## config.mk

```make
export PLATFORM = ihp-sg13g2
export DESIGN_NAME = muldiv_seq_flat
export DESIGN_NICKNAME = d
export VERILOG_FILES = /design/src/rtl/muldiv_seq_pkg.sv /design/src/rtl/muldiv_seq_if.sv /design/src/rtl/muldiv_seq_step.sv /design/src/rtl/muldiv_seq.sv /design/src/flat_wrapper.sv
export SDC_FILE = /design/constraint.sdc
export NUM_CORES = 1
export LEC_CHECK = 0
export ABC_AREA = 1
export BUFFER_PORTS_ARGS = -buffer_cell sg13g2_buf_1
export CAP_MARGIN = 20
export CORE_MARGIN = 25
export CORE_UTILIZATION = 60
export DETAILED_ROUTE_END_ITERATION = 16
export GPL_TIMING_DRIVEN = 1
export PLACE_DENSITY = 0.86
export SLEW_MARGIN = 30
export SYNTH_ARGS = -nofsm -noshare
export SYNTH_HDL_FRONTEND = slang
export SYNTH_SLANG_ARGS = --single-unit
```

## constraint.sdc

```tcl
create_clock -name clk -period 14.2 [get_ports clk]
set_input_delay 4.26 -clock clk [delete_from_list [all_inputs] [get_ports clk]]
set_output_delay 4.26 -clock clk [all_outputs]
set_load 0.01 [all_outputs]
```

## src/rtl/muldiv_seq_pkg.sv

```systemverilog
// muldiv_seq_pkg: shared definitions for the sequential multiply/divide unit.
// Holds the register width, the op encodings carried on the op bus, the
// FSM state encodings and small helpers that decode an op into its class.
package muldiv_seq_pkg;

  localparam int REG_WIDTH = 32;

  // op encodings as presented on the op input
  typedef enum logic [1:0] {
    MD_MULTU = 2'b00,
    MD_MULT  = 2'b01,
    MD_DIVU  = 2'b10,
    MD_DIV   = 2'b11
  } md_op_e;

  typedef enum logic [1:0] {
    MD_IDLE = 2'b00,
    MD_RUN  = 2'b01,
    MD_SIGN = 2'b10,
    MD_DONE = 2'b11
  } md_state_e;

  // Bit 1 of the op selects divide, bit 0 selects signed operands.
  function automatic logic op_is_div(input logic [1:0] op);
    return op[1];
  endfunction

  function automatic logic op_is_signed(input logic [1:0] op);
    return op[0];
  endfunction

endpackage

```

## src/rtl/muldiv_seq_if.sv

```systemverilog
// muldiv_seq_if: request/result bundle between the pipeline and muldiv_seq.
//   start, op, op_a, op_b : launch an operation (sampled only when idle)
//   wr_hi, wr_lo, wr_data : direct HI/LO writes (MTHI/MTLO)
//   busy, done            : in-flight status and one-cycle completion pulse
//   hi, lo, div_by_zero   : architectural HI/LO and last-divide-by-zero flag
// master = pipeline side, slave = the multiply/divide unit.
interface muldiv_seq_if #(
  parameter int WIDTH = muldiv_seq_pkg::REG_WIDTH
) ();

  logic             start;
  logic [1:0]       op;
  logic [WIDTH-1:0] op_a;
  logic [WIDTH-1:0] op_b;
  logic             wr_hi;
  logic             wr_lo;
  logic [WIDTH-1:0] wr_data;
  logic             busy;
  logic             done;
  logic [WIDTH-1:0] hi;
  logic [WIDTH-1:0] lo;
  logic             div_by_zero;

  modport master (
    output start, op, op_a, op_b, wr_hi, wr_lo, wr_data,
    input  busy, done, hi, lo, div_by_zero
  );

  modport slave (
    input  start, op, op_a, op_b, wr_hi, wr_lo, wr_data,
    output busy, done, hi, lo, div_by_zero
  );

endinterface

```

## src/rtl/muldiv_seq_step.sv

```systemverilog
// muldiv_step: one combinational iteration of the multiply/divide datapath.
//   acc      in  2*WIDTH : running accumulator
//   operand  in  WIDTH   : multiplicand (multiply) or divisor (divide)
//   is_div   in  1       : 1 = restoring-divide step, 0 = shift-add step
//   acc_next out 2*WIDTH : accumulator after this iteration
// Multiply layout: {partial product high, remaining multiplier bits}; the
// low bit decides the add, then everything shifts right one place.
// Divide layout: {partial remainder, remaining dividend bits}; shift left,
// trial-subtract the divisor, and shift the quotient bit in at the bottom.
module muldiv_step #(
  parameter int WIDTH = muldiv_seq_pkg::REG_WIDTH
) (
  input  logic [2*WIDTH-1:0] acc,
  input  logic [WIDTH-1:0]   operand,
  input  logic               is_div,
  output logic [2*WIDTH-1:0] acc_next
);

  logic [WIDTH:0]   sum_s;
  logic [WIDTH:0]   rem_sh_s;
  logic [WIDTH-1:0] diff_s;

  // Single iteration: conditional add+shift or trial subtract+shift.
  always_comb begin
    sum_s    = {1'b0, acc[2*WIDTH-1:WIDTH]} + {1'b0, operand};
    // Remainder shifted left with the next dividend bit brought in.
    rem_sh_s = acc[2*WIDTH-1:WIDTH-1];
    // Only evaluated when rem_sh_s >= operand, so the result fits WIDTH bits.
    diff_s   = rem_sh_s[WIDTH-1:0] - operand;
    acc_next = acc;
    if (is_div) begin
      if (rem_sh_s >= {1'b0, operand}) begin
        acc_next = {diff_s, acc[WIDTH-2:0], 1'b1};
      end else begin
        acc_next = {rem_sh_s[WIDTH-1:0], acc[WIDTH-2:0], 1'b0};
      end
    end else begin
      if (acc[0]) begin
        acc_next = {sum_s, acc[WIDTH-1:1]};
      end else begin
        acc_next = {1'b0, acc[2*WIDTH-1:WIDTH], acc[WIDTH-1:1]};
      end
    end
  end

endmodule

```

## src/rtl/muldiv_seq.sv

```systemverilog
// muldiv_seq: iterative MULT/MULTU/DIV/DIVU unit owning the HI/LO registers.
//   clk, rst : rising-edge clock, asynchronous active-high reset
//   bus      : muldiv_seq_if slave port (request, MTHI/MTLO, status, HI/LO)
// One datapath bit per clock: IDLE -> RUN (WIDTH cycles) -> SIGN -> DONE.
// Signed ops run on magnitudes; signs are reapplied in SIGN.
module muldiv_seq
  import muldiv_seq_pkg::*;
#(
  parameter int WIDTH = REG_WIDTH
) (
  input  logic          clk,
  input  logic          rst,
  muldiv_seq_if.slave   bus
);

  localparam int CW = $clog2(WIDTH) + 1;
  localparam logic [CW-1:0] CNT_LAST = CW'(WIDTH - 1);
  localparam logic [CW-1:0] CNT_ONE  = CW'(1);

  md_state_e          state_r;
  logic [CW-1:0]      cnt_r;
  logic [2*WIDTH-1:0] acc_r;
  logic [WIDTH-1:0]   operand_r;
  logic [WIDTH-1:0]   orig_a_r;
  logic               is_div_r;
  logic               sign_a_r;
  logic               sign_b_r;
  logic               dz_r;
  logic               busy_r;
  logic               done_r;
  logic               dbz_r;
  logic [WIDTH-1:0]   hi_r;
  logic [WIDTH-1:0]   lo_r;

  logic               start_div_s;
  logic               a_neg_s;
  logic               b_neg_s;
  logic [WIDTH-1:0]   abs_a_s;
  logic [WIDTH-1:0]   abs_b_s;
  logic [2*WIDTH-1:0] step_s;
  logic [2*WIDTH-1:0] prod_s;
  logic [WIDTH-1:0]   hi_res_s;
  logic [WIDTH-1:0]   lo_res_s;

  muldiv_step #(.WIDTH(WIDTH)) u_step (
    .acc      (acc_r),
    .operand  (operand_r),
    .is_div   (is_div_r),
    .acc_next (step_s)
  );

  // Operand decode at launch: magnitudes only for the signed ops.
  always_comb begin
    start_div_s = op_is_div(bus.op);
    a_neg_s     = op_is_signed(bus.op) & bus.op_a[WIDTH-1];
    b_neg_s     = op_is_signed(bus.op) & bus.op_b[WIDTH-1];
    abs_a_s     = a_neg_s ? (-bus.op_a) : bus.op_a;
    abs_b_s     = b_neg_s ? (-bus.op_b) : bus.op_b;
  end

  // Sign fixup of the finished accumulator into HI/LO values.
  always_comb begin
    prod_s   = (sign_a_r ^ sign_b_r) ? (-acc_r) : acc_r;
    hi_res_s = prod_s[2*WIDTH-1:WIDTH];
    lo_res_s = prod_s[WIDTH-1:0];
    if (is_div_r) begin
      if (dz_r) begin
        // Divide by zero bypasses the sign fixup entirely.
        hi_res_s = orig_a_r;
        lo_res_s = {WIDTH{1'b1}};
      end else begin
        // Most-negative / -1 falls out naturally: 0x80..0 negates to itself.
        lo_res_s = (sign_a_r ^ sign_b_r) ? (-acc_r[WIDTH-1:0]) : acc_r[WIDTH-1:0];
        hi_res_s = sign_a_r ? (-acc_r[2*WIDTH-1:WIDTH]) : acc_r[2*WIDTH-1:WIDTH];
      end
    end else begin
      hi_res_s = prod_s[2*WIDTH-1:WIDTH];
      lo_res_s = prod_s[WIDTH-1:0];
    end
  end

  // Control FSM, iteration counter, accumulator and HI/LO registers.
  always_ff @(posedge clk or posedge rst) begin
    if (rst) begin
      state_r   <= MD_IDLE;
      cnt_r     <= {CW{1'b0}};
      acc_r     <= {(2*WIDTH){1'b0}};
      operand_r <= {WIDTH{1'b0}};
      orig_a_r  <= {WIDTH{1'b0}};
      is_div_r  <= 1'b0;
      sign_a_r  <= 1'b0;
      sign_b_r  <= 1'b0;
      dz_r      <= 1'b0;
      busy_r    <= 1'b0;
      done_r    <= 1'b0;
      dbz_r     <= 1'b0;
      hi_r      <= {WIDTH{1'b0}};
      lo_r      <= {WIDTH{1'b0}};
    end else begin
      done_r <= 1'b0;
      case (state_r)
        MD_IDLE: begin
          if (bus.wr_hi) hi_r <= bus.wr_data;
          if (bus.wr_lo) lo_r <= bus.wr_data;
          if (bus.start) begin
            is_div_r  <= start_div_s;
            sign_a_r  <= a_neg_s;
            sign_b_r  <= b_neg_s;
            dz_r      <= start_div_s & (bus.op_b == {WIDTH{1'b0}});
            orig_a_r  <= bus.op_a;
            operand_r <= start_div_s ? abs_b_s : abs_a_s;
            acc_r     <= start_div_s ? {{WIDTH{1'b0}}, abs_a_s}
                                     : {{WIDTH{1'b0}}, abs_b_s};
            cnt_r     <= {CW{1'b0}};
            dbz_r     <= 1'b0;
            busy_r    <= 1'b1;
            state_r   <= MD_RUN;
          end
        end
        MD_RUN: begin
          acc_r <= step_s;
          cnt_r <= cnt_r + CNT_ONE;
          if (cnt_r == CNT_LAST) state_r <= MD_SIGN;
        end
        MD_SIGN: begin
          hi_r    <= hi_res_s;
          lo_r    <= lo_res_s;
          dbz_r   <= is_div_r & dz_r;
          busy_r  <= 1'b0;
          done_r  <= 1'b1;
          state_r <= MD_DONE;
        end
        MD_DONE: begin
          state_r <= MD_IDLE;
        end
        default: begin
          state_r <= MD_IDLE;
        end
      endcase
    end
  end

  assign bus.busy        = busy_r;
  assign bus.done        = done_r;
  assign bus.hi          = hi_r;
  assign bus.lo          = lo_r;
  assign bus.div_by_zero = dbz_r;

endmodule

```

## src/flat_wrapper.sv

```systemverilog
// flat-port wrapper written by rule: the top's interface ports become plain ports
module muldiv_seq_flat import muldiv_seq_pkg::*;
#(
  parameter int WIDTH = REG_WIDTH
)
  (clk, rst, bus_start, bus_op, bus_op_a, bus_op_b, bus_wr_hi, bus_wr_lo, bus_wr_data, bus_busy, bus_done, bus_hi, bus_lo, bus_div_by_zero);
  muldiv_seq_if #(.WIDTH(WIDTH)) bus_i ();
  input  logic clk;
  input  logic rst;
  input wire logic [$bits(bus_i.start)-1:0] bus_start;
  input wire logic [$bits(bus_i.op)-1:0] bus_op;
  input wire logic [$bits(bus_i.op_a)-1:0] bus_op_a;
  input wire logic [$bits(bus_i.op_b)-1:0] bus_op_b;
  input wire logic [$bits(bus_i.wr_hi)-1:0] bus_wr_hi;
  input wire logic [$bits(bus_i.wr_lo)-1:0] bus_wr_lo;
  input wire logic [$bits(bus_i.wr_data)-1:0] bus_wr_data;
  output wire logic [$bits(bus_i.busy)-1:0] bus_busy;
  output wire logic [$bits(bus_i.done)-1:0] bus_done;
  output wire logic [$bits(bus_i.hi)-1:0] bus_hi;
  output wire logic [$bits(bus_i.lo)-1:0] bus_lo;
  output wire logic [$bits(bus_i.div_by_zero)-1:0] bus_div_by_zero;
  assign bus_i.start = bus_start;
  assign bus_i.op = bus_op;
  assign bus_i.op_a = bus_op_a;
  assign bus_i.op_b = bus_op_b;
  assign bus_i.wr_hi = bus_wr_hi;
  assign bus_i.wr_lo = bus_wr_lo;
  assign bus_i.wr_data = bus_wr_data;
  assign bus_busy = bus_i.busy;
  assign bus_done = bus_i.done;
  assign bus_hi = bus_i.hi;
  assign bus_lo = bus_i.lo;
  assign bus_div_by_zero = bus_i.div_by_zero;
  muldiv_seq #(.WIDTH(WIDTH)) u_core (.clk(clk), .rst(rst), .bus(bus_i));
endmodule
```

==> results_dict.tcl, run 1 <==
set metrics [dict create \
    cts.reportedPaths.clkPinSlew_ns 0.03 \
    fmax_mhz 131 \
    report.final.hold_viol_count 0 \
    netlist_top_cells_count "sg13g2_nand2_1, sg13g2_o21ai_1, sg13g2_inv_1" \
    first_iter_violations 2145 \
    first_pass_grt_wire_length_um 131000 \
    max-slew-margin-rel_pct 79.5 \
    layout_setup_ws_ns 6.59 \
    type_of_the_tightest_min_delay_check "reg -> reg" \
    cells_taking_the_most_area_after_synthesis "sg13g2_dfrbpq_1, sg13g2_nand2_1, sg13g2_o21ai_1, sg13g2_a21oi_1, sg13g2_nand3_1" \
    drive_above_1_share_pct 2.55 \
    synthMostInstantiatedCell "sg13g2_nand2_1" \
    layout.area.seq_um2 10100 \
    ys.flop_type "sg13g2_dfrbpq_1" \
    number_of_cells_traversed_by_the_worst_hold_path 2 \
    first_global_vias 17900 \
    final-instance-count-excl-fill 2823 \
    chipWidth_um 275 \
    rsz0062_at_grt "false" \
    arrival_ns 7.78 \
    antenna_cells 0 \
    seq_area_frac_synth_pct 33.4 \
    finalCritPeriodShare_pct 53.6 \
    post_cts_hold_buffer_count 0 \
    setup_viol_count_final 0 \
    synthesis.nets 2708 \
    hpwlAfterDp_um 72600 \
    syn_inst_count 2605 \
    design.final.nets 2925 \
    die-area_um2 75600 \
    critical_path_peak_fanout 4 \
    crit_required_ns 14.38 \
    worstRegToRegCells 46 \
    grt_max_degree 9 \
    cts_tree "built" \
    final.fill_count 2607 \
    seq_power_share_pct 42.2 \
    startpoint_types "input port" \
    synth_top_cell_area_share_pct 33.4 \
    detailroute.wirelength.metal3_um 40800 \
    cellInternalPower_uw 1460 \
    drt-wirelength-per-cell_um 31.2 \
    input_output_buffers 169 \
    synth-warning-count 1 \
    maxcap_violations 0 \
    metal2Wirelength_um 36800 \
    routed-wl-metal4_um 9670 \
    clk_latency_worst_skew_pair_ns 0.31 \
    netSwitchingFraction_pct 34.9 \
    timing_worst_setup_path_type "in -> reg" \
    clock_path_buffers 3 \
    final_design_area_no_fill_um2 33000 \
    synth_cell_types 33 \
    numPlacedInstances 2789 \
    routed_via_density 6.97 \
    cts.repair_timing.setup_buffer_count 0 \
    routed_wirelength_um 88100 \
    share_comb_of_total_power_pct 36.1 \
    powerDensity_nw_per_um2 68.2 \
    ios 170 \
    die_height_um 275 \
    vdd_drop_max_mv 3.76 \
    end_kind "register" \
    core_area_um2 50000 \
    initial_utilization_pct 60.8 \
    preCtsSetupSlack_ns 6.48 \
    detailedRoute.firstPassIterationCount 5 \
    cell_taking_the_most_area_after_synthesis "sg13g2_dfrbpq_1" \
    clkPwrFrac_pct 21.7 \
    grt_overall_usage_pct 14.7 \
    htree_levels 2 \
    synth.ff_latch_count 207 \
    fin_tns_setup_ns 0 \
    placed_area_um2 31600 \
    cts_buffers 31 \
    finalMaxSlewViolations 0 \
    via_count 19700 \
    max_slew.worst_pin.slew_ns 0.513 \
    cts.sink_count 207 \
    detail_route.drc_violations 0 \
    run_status "finished clean" \
    num_rows 59 \
    rd_place_congestion 0.590 \
    fanout_violations 0 \
    power.leakage_uw 1.23 \
    postRouteAntennaNets 0 \
    clk_root_buffer_cell "sg13g2_buf_8" \
    number_of_antenna_violations_at_the_first_check_in_global_routing 0 \
    flow.area_growth_from_synthesis_pct 8.67 \
    final.setup_skew_ns 0.0187 \
    fin_crit_ns 7.61 \
    num_tap_cells 0 \
    multi_input_area_um2 16900 \
    synthesis.area_per_instance_um2 11.7 \
    top_layer_used "Metal5" \
    power_switching_uw 785 \
    globalRoute.totalOverflow 0 \
    post_synth_instance_area_um2 30400 \
    post_cts_resized 0 \
]
## per-layer routing
layer   GRT usage [%]  vias up
Metal1              -     9152
Metal2           33.9     8937
Metal3           24.5     1516
Metal4           1.21       70
Metal5          0.257        -
## stage by stage
stage | power (uW) | hold WS, ns | util, %
6_report | 2250 | 0.292 | 66.1
5_1_grt | 2350 | 0.301 | 66.1
4_1_cts | 2210 | 0.292 | 66.1
3_5_place_dp | 1730 | 0.283 | 63.3
3_3_place_gp | 1690 | 0.277 | 63.3
2_1_floorplan | 1540 | 0.266 | -
## flip-flops by register name, summed over array words and instances, names as in the netlist, 2 cells and up
register / cells
u_core.state_r: 2
u_core.cnt_r: 6
u_core.bus.hi: 32
u_core.orig_a_r: 32
u_core.bus.lo: 32
u_core.acc_r: 64
u_core.operand_r: 32
## cell usage in the layout (no fill, tap or decap), types with 5 or more instances in the layout
master and n:
sg13g2_a21o_1 12, sg13g2_a21oi_1 283, sg13g2_a221oi_1 7, sg13g2_a22oi_1 126
sg13g2_and2_1 6, sg13g2_buf_1 400, sg13g2_buf_16 28, sg13g2_buf_8 5
sg13g2_dfrbpq_1 207, sg13g2_inv_1 292, sg13g2_inv_2 11, sg13g2_nand2_1 469
sg13g2_nand2_2 6, sg13g2_nand2b_1 64, sg13g2_nand3_1 194, sg13g2_nand3b_1 24
sg13g2_nor2_1 166, sg13g2_nor2_2 16, sg13g2_nor2b_1 55, sg13g2_nor3_1 25
sg13g2_o21ai_1 311, sg13g2_or3_1 5, sg13g2_xnor2_1 65, sg13g2_xor2_1 28
## cell families after synthesis
kind of cell	after synthesis	synth area share (%)
buffers and inverters	519	11.0
flip-flops	207	33.4
AO/OA/AOI/OAI	740	23.1
AND/OR/NAND/NOR	1046	28.1
XOR/XNOR	93	4.44
## layout make-up
type | count | share of cell area (%)
Inverter | 303 | 5.07
Sequential cell | 207 | 30.7
Timing Repair Buffer | 400 | 8.79
Multi-Input combinational cell | 1879 | 51.2
Clock inverter | 1 | 0.0165
Clock buffer | 33 | 4.20
## path summary, 6_finish.rpt
path,start,end,slack [ns]
worst max-delay path,bus_op_a[0],u_core.acc_r[31],6.59
worst min-delay path,u_core.bus.hi[11],u_core.bus.hi[11],0.29
worst max register to register,u_core.acc_r[0],u_core.bus.hi[13],9.31
worst min register to register,u_core.bus.hi[11],u_core.bus.hi[11],0.29
max in group asynchronous,rst,u_core.operand_r[27],8.68
min in group asynchronous,rst,u_core.operand_r[13],4.21
## power groups by stage
stage	Combinational, uW	Sequential, uW	Clock (uW)
after floorplan	637	900	0
after global placement	742	950	0
after detailed placement	772	953	0
after CTS	779	948	483
after global routing	893	958	502
final	812	951	488
## critical path, cell delays in order
cell             delay [ns]
sg13g2_buf_1           0.07
sg13g2_inv_1           0.08
sg13g2_nand3_1         0.12
sg13g2_or2_1           0.15
sg13g2_nor3_1          0.17
sg13g2_nand3b_1        0.15
sg13g2_nand2b_1        0.15
sg13g2_nor3_1          0.15
sg13g2_nor2b_1         0.16
sg13g2_nand2b_1        0.12
sg13g2_nor3_1          0.13
sg13g2_nor2b_1         0.15
sg13g2_nor2b_1         0.16
sg13g2_nand3_1         0.16
sg13g2_nor3_1          0.15
sg13g2_nor2b_1         0.15
sg13g2_nor2b_1         0.14
sg13g2_nand2b_1        0.11
sg13g2_nor2_1          0.11
sg13g2_nand2b_1        0.10
sg13g2_nor2_1          0.15
sg13g2_nand3_1         0.14
sg13g2_or2_1           0.14
sg13g2_o21ai_1         0.09
sg13g2_nand2_1         0.09
sg13g2_a21oi_1         0.08
sg13g2_o21ai_1         0.06
sg13g2_a22oi_1         0.07
No activity file was read; power rests on OpenSTA's default activity.
==> inputs of run 2 (changes only) <==
- clock period: 14.2 -> 7.87 ns (I/O delays scaled with it)
==> run 2 against run 1 <==
  * Clock power is 82% higher
  * Final area hardly changed
  * Largest cell class unchanged
  * Largest power group unchanged
  * Combinational power is 80% higher
  * Critical path type unchanged
  * Register-to-register slack worse by 6.3 ns
==> results_dict.tcl, run 2 (synthesis results as in run 1) <==
set metrics [dict create \
    setup_viol_count_final 0 \
    layout_setup_ws_ns 2.12 \
    clock_path_buffers 3 \
    registers.top_by_ff_count "u_core.acc_r" \
    antenna_cells 0 \
    powerDensity_nw_per_um2 123 \
    timing_worst_setup_path_type "in -> reg" \
    chipWidth_um 275 \
    critical_path_peak_fanout 4 \
    seq_power_share_pct 42.3 \
    cts.repair_timing.setup_buffer_count 0 \
    post_cts_resized 0 \
    clk_latency_worst_skew_pair_ns 0.32 \
    num_tap_cells 0 \
    vdd_drop_max_mv 3.45 \
    beginning_of_the_worst_hold_path "u_core.cnt_r[4]" \
    layout_common_cells "sg13g2_nand2_1, sg13g2_buf_1, sg13g2_o21ai_1" \
    htree_levels 2 \
    num_rows 59 \
    globalRoute.totalOverflow 0 \
    detailroute.wirelength.metal3_um 41300 \
    detailedRoute.firstPassIterationCount 5 \
    power.leakage_uw 1.23 \
    layout.cells.most_common "sg13g2_nand2_1" \
    report.final.hold_viol_count 0 \
    grt_max_degree 9 \
    r2r_end "u_core.bus.hi[9]" \
    startpoint_types "input port" \
    initial_utilization_pct 60.8 \
    type_of_the_tightest_min_delay_check "reg -> reg" \
    fin_tns_setup_ns 0 \
    design.final.nets 2924 \
    max-slew-margin-rel_pct 81.5 \
    finalMaxSlewViolations 0 \
    ff2ff_setup_slack_ns 2.98 \
    startpoint "bus_op_a[0]" \
    core_area_um2 50000 \
    run_status "finished clean" \
    worstRegToRegCells 46 \
    routed-wl-metal4_um 9990 \
    largest_register_ffs 64 \
    final.fill_count 2606 \
    cts_buffers 31 \
    critical-path-max-stage-delay_ns 0.20 \
    die_height_um 275 \
    die-area_um2 75600 \
    share_comb_of_total_power_pct 35.9 \
    maxcap_violations 0 \
    preCtsSetupSlack_ns 2.00 \
    clk_root_buffer_cell "sg13g2_buf_8" \
    final.setup_skew_ns 0.0146 \
    cts.sink_count 207 \
    power_switching_uw 1420 \
    fmax_mhz 174 \
    postRouteAntennaNets 0 \
    timing.hold.worst_endpoint "u_core.cnt_r[4]" \
    clkPwrFrac_pct 21.8 \
    critical-path-top-cell-by-count "sg13g2_nor2b_1" \
    metal2Wirelength_um 36900 \
    drive_above_1_share_pct 2.55 \
    netSwitchingFraction_pct 34.9 \
    finalCritPeriodShare_pct 73.0 \
    detail_route.drc_violations 0 \
    first_pass_grt_wire_length_um 131000 \
    first_global_vias 17900 \
    flow.area_growth_from_synthesis_pct 8.65 \
    cts_tree "built" \
    r2r_start "u_core.acc_r[0]" \
    via_count 19700 \
    input_output_buffers 169 \
    fanout_violations 0 \
    cp_slowest_cell "sg13g2_nor3_1" \
    rd_place_congestion 0.590 \
    grt_overall_usage_pct 14.7 \
    multi_input_area_um2 16900 \
    max_slew.worst_pin.slew_ns 0.465 \
    routed_via_density 6.97 \
    routed_wirelength_um 88700 \
    end_kind "register" \
    number_of_cells_traversed_by_the_worst_hold_path 2 \
    cellInternalPower_uw 2640 \
    ios 170 \
    hpwlAfterDp_um 72800 \
    number_of_antenna_violations_at_the_first_check_in_global_routing 0 \
    crit_required_ns 8.05 \
    fin_crit_ns 5.75 \
    cts.reportedPaths.clkPinSlew_ns 0.03 \
    first_iter_violations 2025 \
    rsz0062_at_grt "false" \
    arrival_ns 5.93 \
    post_cts_hold_buffer_count 0 \
    layout.area.seq_um2 10100 \
    drt-wirelength-per-cell_um 31.4 \
]
-- run 2: changes by cell type in the layout (fill, tap and decap cells not counted) --
cell          delta
sg13g2_buf_1     -1
-- run 2: layout make-up --
cell class	instances	area share [%]
Clock buffer	33	4.20
Clock inverter	1	0.0165
Inverter	303	5.07
Multi-Input combinational cell	1879	51.2
Sequential cell	207	30.7
Timing Repair Buffer	399	8.77
-- run 2: worst max-delay path: cells and delay by family --
family,cells,cell delay [ns]
compound gates,4,0.32
simple gates,22,3.10
buf+inv,2,0.17
-- run 2: layer usage --
metal	GRT usage [%]	vias up	share of wire, %
Metal2	33.6	9057	42
Metal1	-	9154	-
Metal5	0.126	-	0.65
Metal3	24.6	1386	47
Metal4	1.50	59	11
-- run 2: worst max-delay path by stage --
stage	to	slack, ns	depth (start not counted)
finish	u_core.acc_r[31]	2.12	28
CTS	u_core.acc_r[31]	2.30	28
floorplan	u_core.acc_r[0]	1.79	1
global route	u_core.acc_r[31]	1.84	28
global placement	u_core.acc_r[31]	2.21	28
detailed placement	u_core.acc_r[31]	2.00	28
-- run 2: per-stage QoR --
step	instance area (um2)	hold slack [ns]	std cells	utilization, %	power, uW
after floorplan	30400	0.266	2605	-	2770
after global placement	31600	0.278	2788	63.2	3050
after detailed placement	31600	0.283	2788	63.2	3110
after CTS	33000	0.293	2822	66.0	3980
after global routing	33000	0.304	2822	66.0	4230
final	33000	0.293	2822	66.0	4060
-- run 2: power groups by stage --
| stage | logic [uW] | registers, uW | clock network (uW) |
|---|---|---|---|
| floorplan | 1150 | 1620 | 0 |
| global placement | 1340 | 1710 | 0 |
| detailed placement | 1390 | 1720 | 0 |
| CTS | 1400 | 1710 | 873 |
| global route | 1590 | 1730 | 911 |
| finish | 1460 | 1720 | 886 |
==> inputs of run 3 (changes only) <==
- CORE_UTILIZATION: 60 -> 56
- PLACE_DENSITY: 0.86 -> 0.85
- clock period: 7.87 -> 5 ns (I/O delays scaled with it)
==> run 3 against run 2 <==
  * Non-clock buffer count is 24 higher
  * Clock power up 57%
  * Sequential power is 56% higher
  * Largest power group unchanged
  * Clock-buffer cell count unchanged
  * Combinational power rose by 55%
  * Utilization fell by 4.0 points
  * Clock skew is 0.0015 ns lower
  * First-iteration DRC count is 6.8% lower
  * Critical path type unchanged
==> results_dict.tcl, run 3 (synthesis results as in run 1) <==
set metrics [dict create \
    routed-wl-metal4_um 10700 \
    routed_via_density 6.95 \
    finalCritPeriodShare_pct 96.0 \
    ff2ff_setup_slack_ns 0.33 \
    antenna_cells 0 \
    cts.reportedPaths.clkPinSlew_ns 0.03 \
    layout.cells.most_common "sg13g2_nand2_1" \
    fin_crit_ns 4.80 \
    first_pass_grt_wire_length_um 128000 \
    max_slew.worst_pin.slew_ns 0.440 \
    flow.area_growth_from_synthesis_pct 9.33 \
    postRouteAntennaNets 0 \
    clock_path_buffers 3 \
    max-slew-margin-rel_pct 82.4 \
    first_global_vias 17700 \
    post_cts_hold_buffer_count 0 \
    via_count 19800 \
    beginning_of_the_worst_hold_path "u_core.bus.hi[31]" \
    fmax_mhz 208 \
    cts_buffers 31 \
    core_area_um2 53600 \
    htree_levels 2 \
    final_design_area_no_fill_um2 33200 \
    vdd_drop_max_mv 9.72 \
    rd_place_congestion 0.582 \
    chipWidth_um 283 \
    largest_register_ffs 64 \
    r2r_end "u_core.bus.hi[7]" \
    critical-path-top-cell-by-count "sg13g2_buf_1" \
    startpoint_types "input port" \
    globalRoute.totalOverflow 0 \
    detailedRoute.firstPassIterationCount 5 \
    drt-wirelength-per-cell_um 30.8 \
    routed_wirelength_um 87700 \
    powerDensity_nw_per_um2 191 \
    fanout_violations 0 \
    die-area_um2 80100 \
    number_of_antenna_violations_at_the_first_check_in_global_routing 0 \
    utilization_pct 62.0 \
    clk_root_buffer_cell "sg13g2_buf_8" \
    power.leakage_uw 1.45 \
    detail_route.drc_violations 0 \
    final.fill_count 2871 \
    report.final.hold_viol_count 0 \
    top_layer_used "Metal5" \
    type_of_the_tightest_min_delay_check "reg -> reg" \
    input_output_buffers 169 \
    number_of_cells_traversed_by_the_worst_hold_path 2 \
    registers.top_by_ff_count "u_core.acc_r" \
    critical-path-max-stage-delay_ns 0.20 \
    num_tap_cells 0 \
    arrival_ns 4.98 \
    die_height_um 283 \
    grt_overall_usage_pct 13.6 \
    metal2Wirelength_um 38000 \
    ios 170 \
    cts_tree "built" \
    timing.hold.worst_endpoint "u_core.bus.hi[31]" \
    crit_required_ns 5.18 \
    timing_worst_setup_path_type "in -> reg" \
    num_rows 61 \
    design.final.nets 2948 \
    hpwlAfterDp_um 71500 \
    setup_viol_count_final 0 \
    maxcap_violations 0 \
    placed_area_um2 31700 \
    end_kind "register" \
    clk_latency_worst_skew_pair_ns 0.31 \
    initial_utilization_pct 56.7 \
    cts.sink_count 207 \
    first_iter_violations 1887 \
    final.setup_skew_ns 0.0131 \
    total_power_uw 6340 \
    grt_max_degree 9 \
    worstRegToRegCells 46 \
    cp_slowest_cell "sg13g2_or2_2" \
    finalMaxSlewViolations 0 \
    critical_path_peak_fanout 4 \
    run_status "finished clean" \
    layout_common_cells "sg13g2_nand2_1, sg13g2_buf_1, sg13g2_o21ai_1" \
    r2r_start "u_core.acc_r[2]" \
    drive_above_1_share_pct 2.85 \
    detailroute.wirelength.metal3_um 38600 \
]
run 3: critical path, delay by kind of cell:
| family | cells | cell delay [ns] |
|---|---|---|
| AO/OA/AOI/OAI | 3 | 0.25 |
| XOR/XNOR | 1 | 0.17 |
| AND/OR/NAND/NOR | 13 | 1.77 |
| buffers and inverters | 18 | 1.27 |
run 3: routing by layer:
layer   GRT usage, %  vias up
Metal3          21.5     1432
Metal1             -     9218
Metal4          1.77       48
Metal5        0.0897        -
Metal2          32.4     9079
run 3: cell type report:
cell class	instances	area [um2]	share of cell area, %
sequential	207	10100	30.5
timing repair buffer	423	3070	9.25
multi-input combinational	1879	16900	51.0
inverter	303	1680	5.05
clock inverter	1	5.44	0.0164
clock buffer	33	1390	4.18
run 3: power by group:
part	internal, uW	switching (uW)
Clock	883	511
Combinational	799	1460
Sequential	2480	201
run 3: worst max-delay path by stage:
stage                startpoint                to  slack (ns)  cells past startpoint
finish              bus_op_a[1]  u_core.acc_r[19]        0.20                     35
global placement    bus_op_a[1]  u_core.acc_r[31]        0.09                     28
CTS                 bus_op_a[1]  u_core.acc_r[31]        0.22                     28
global route        bus_op_a[1]  u_core.acc_r[19]       -0.02                     35
detailed placement  bus_op_a[1]  u_core.acc_r[31]       -0.04                     28
floorplan           bus_op_b[2]  u_core.acc_r[30]        0.46                     32
run 3: stage by stage:
step / setup WS (ns) / instances / hold slack (ns) / setup TNS (ns)
final: 0.201 / 2846 / 0.289 / 0
after floorplan: 0.465 / 2605 / 0.266 / 0
after CTS: 0.215 / 2830 / 0.291 / 0
after global routing: -0.0247 / 2846 / 0.310 / -0.0247
after detailed placement: -0.0424 / 2796 / 0.279 / -0.0424
after global placement: 0.0907 / 2796 / 0.275 / 0
run 3: repair_timing:
action	4_1_cts	5_1_grt
setup endpoints to repair	0	6
setup buffers	0	16
gates resized for setup	0	7
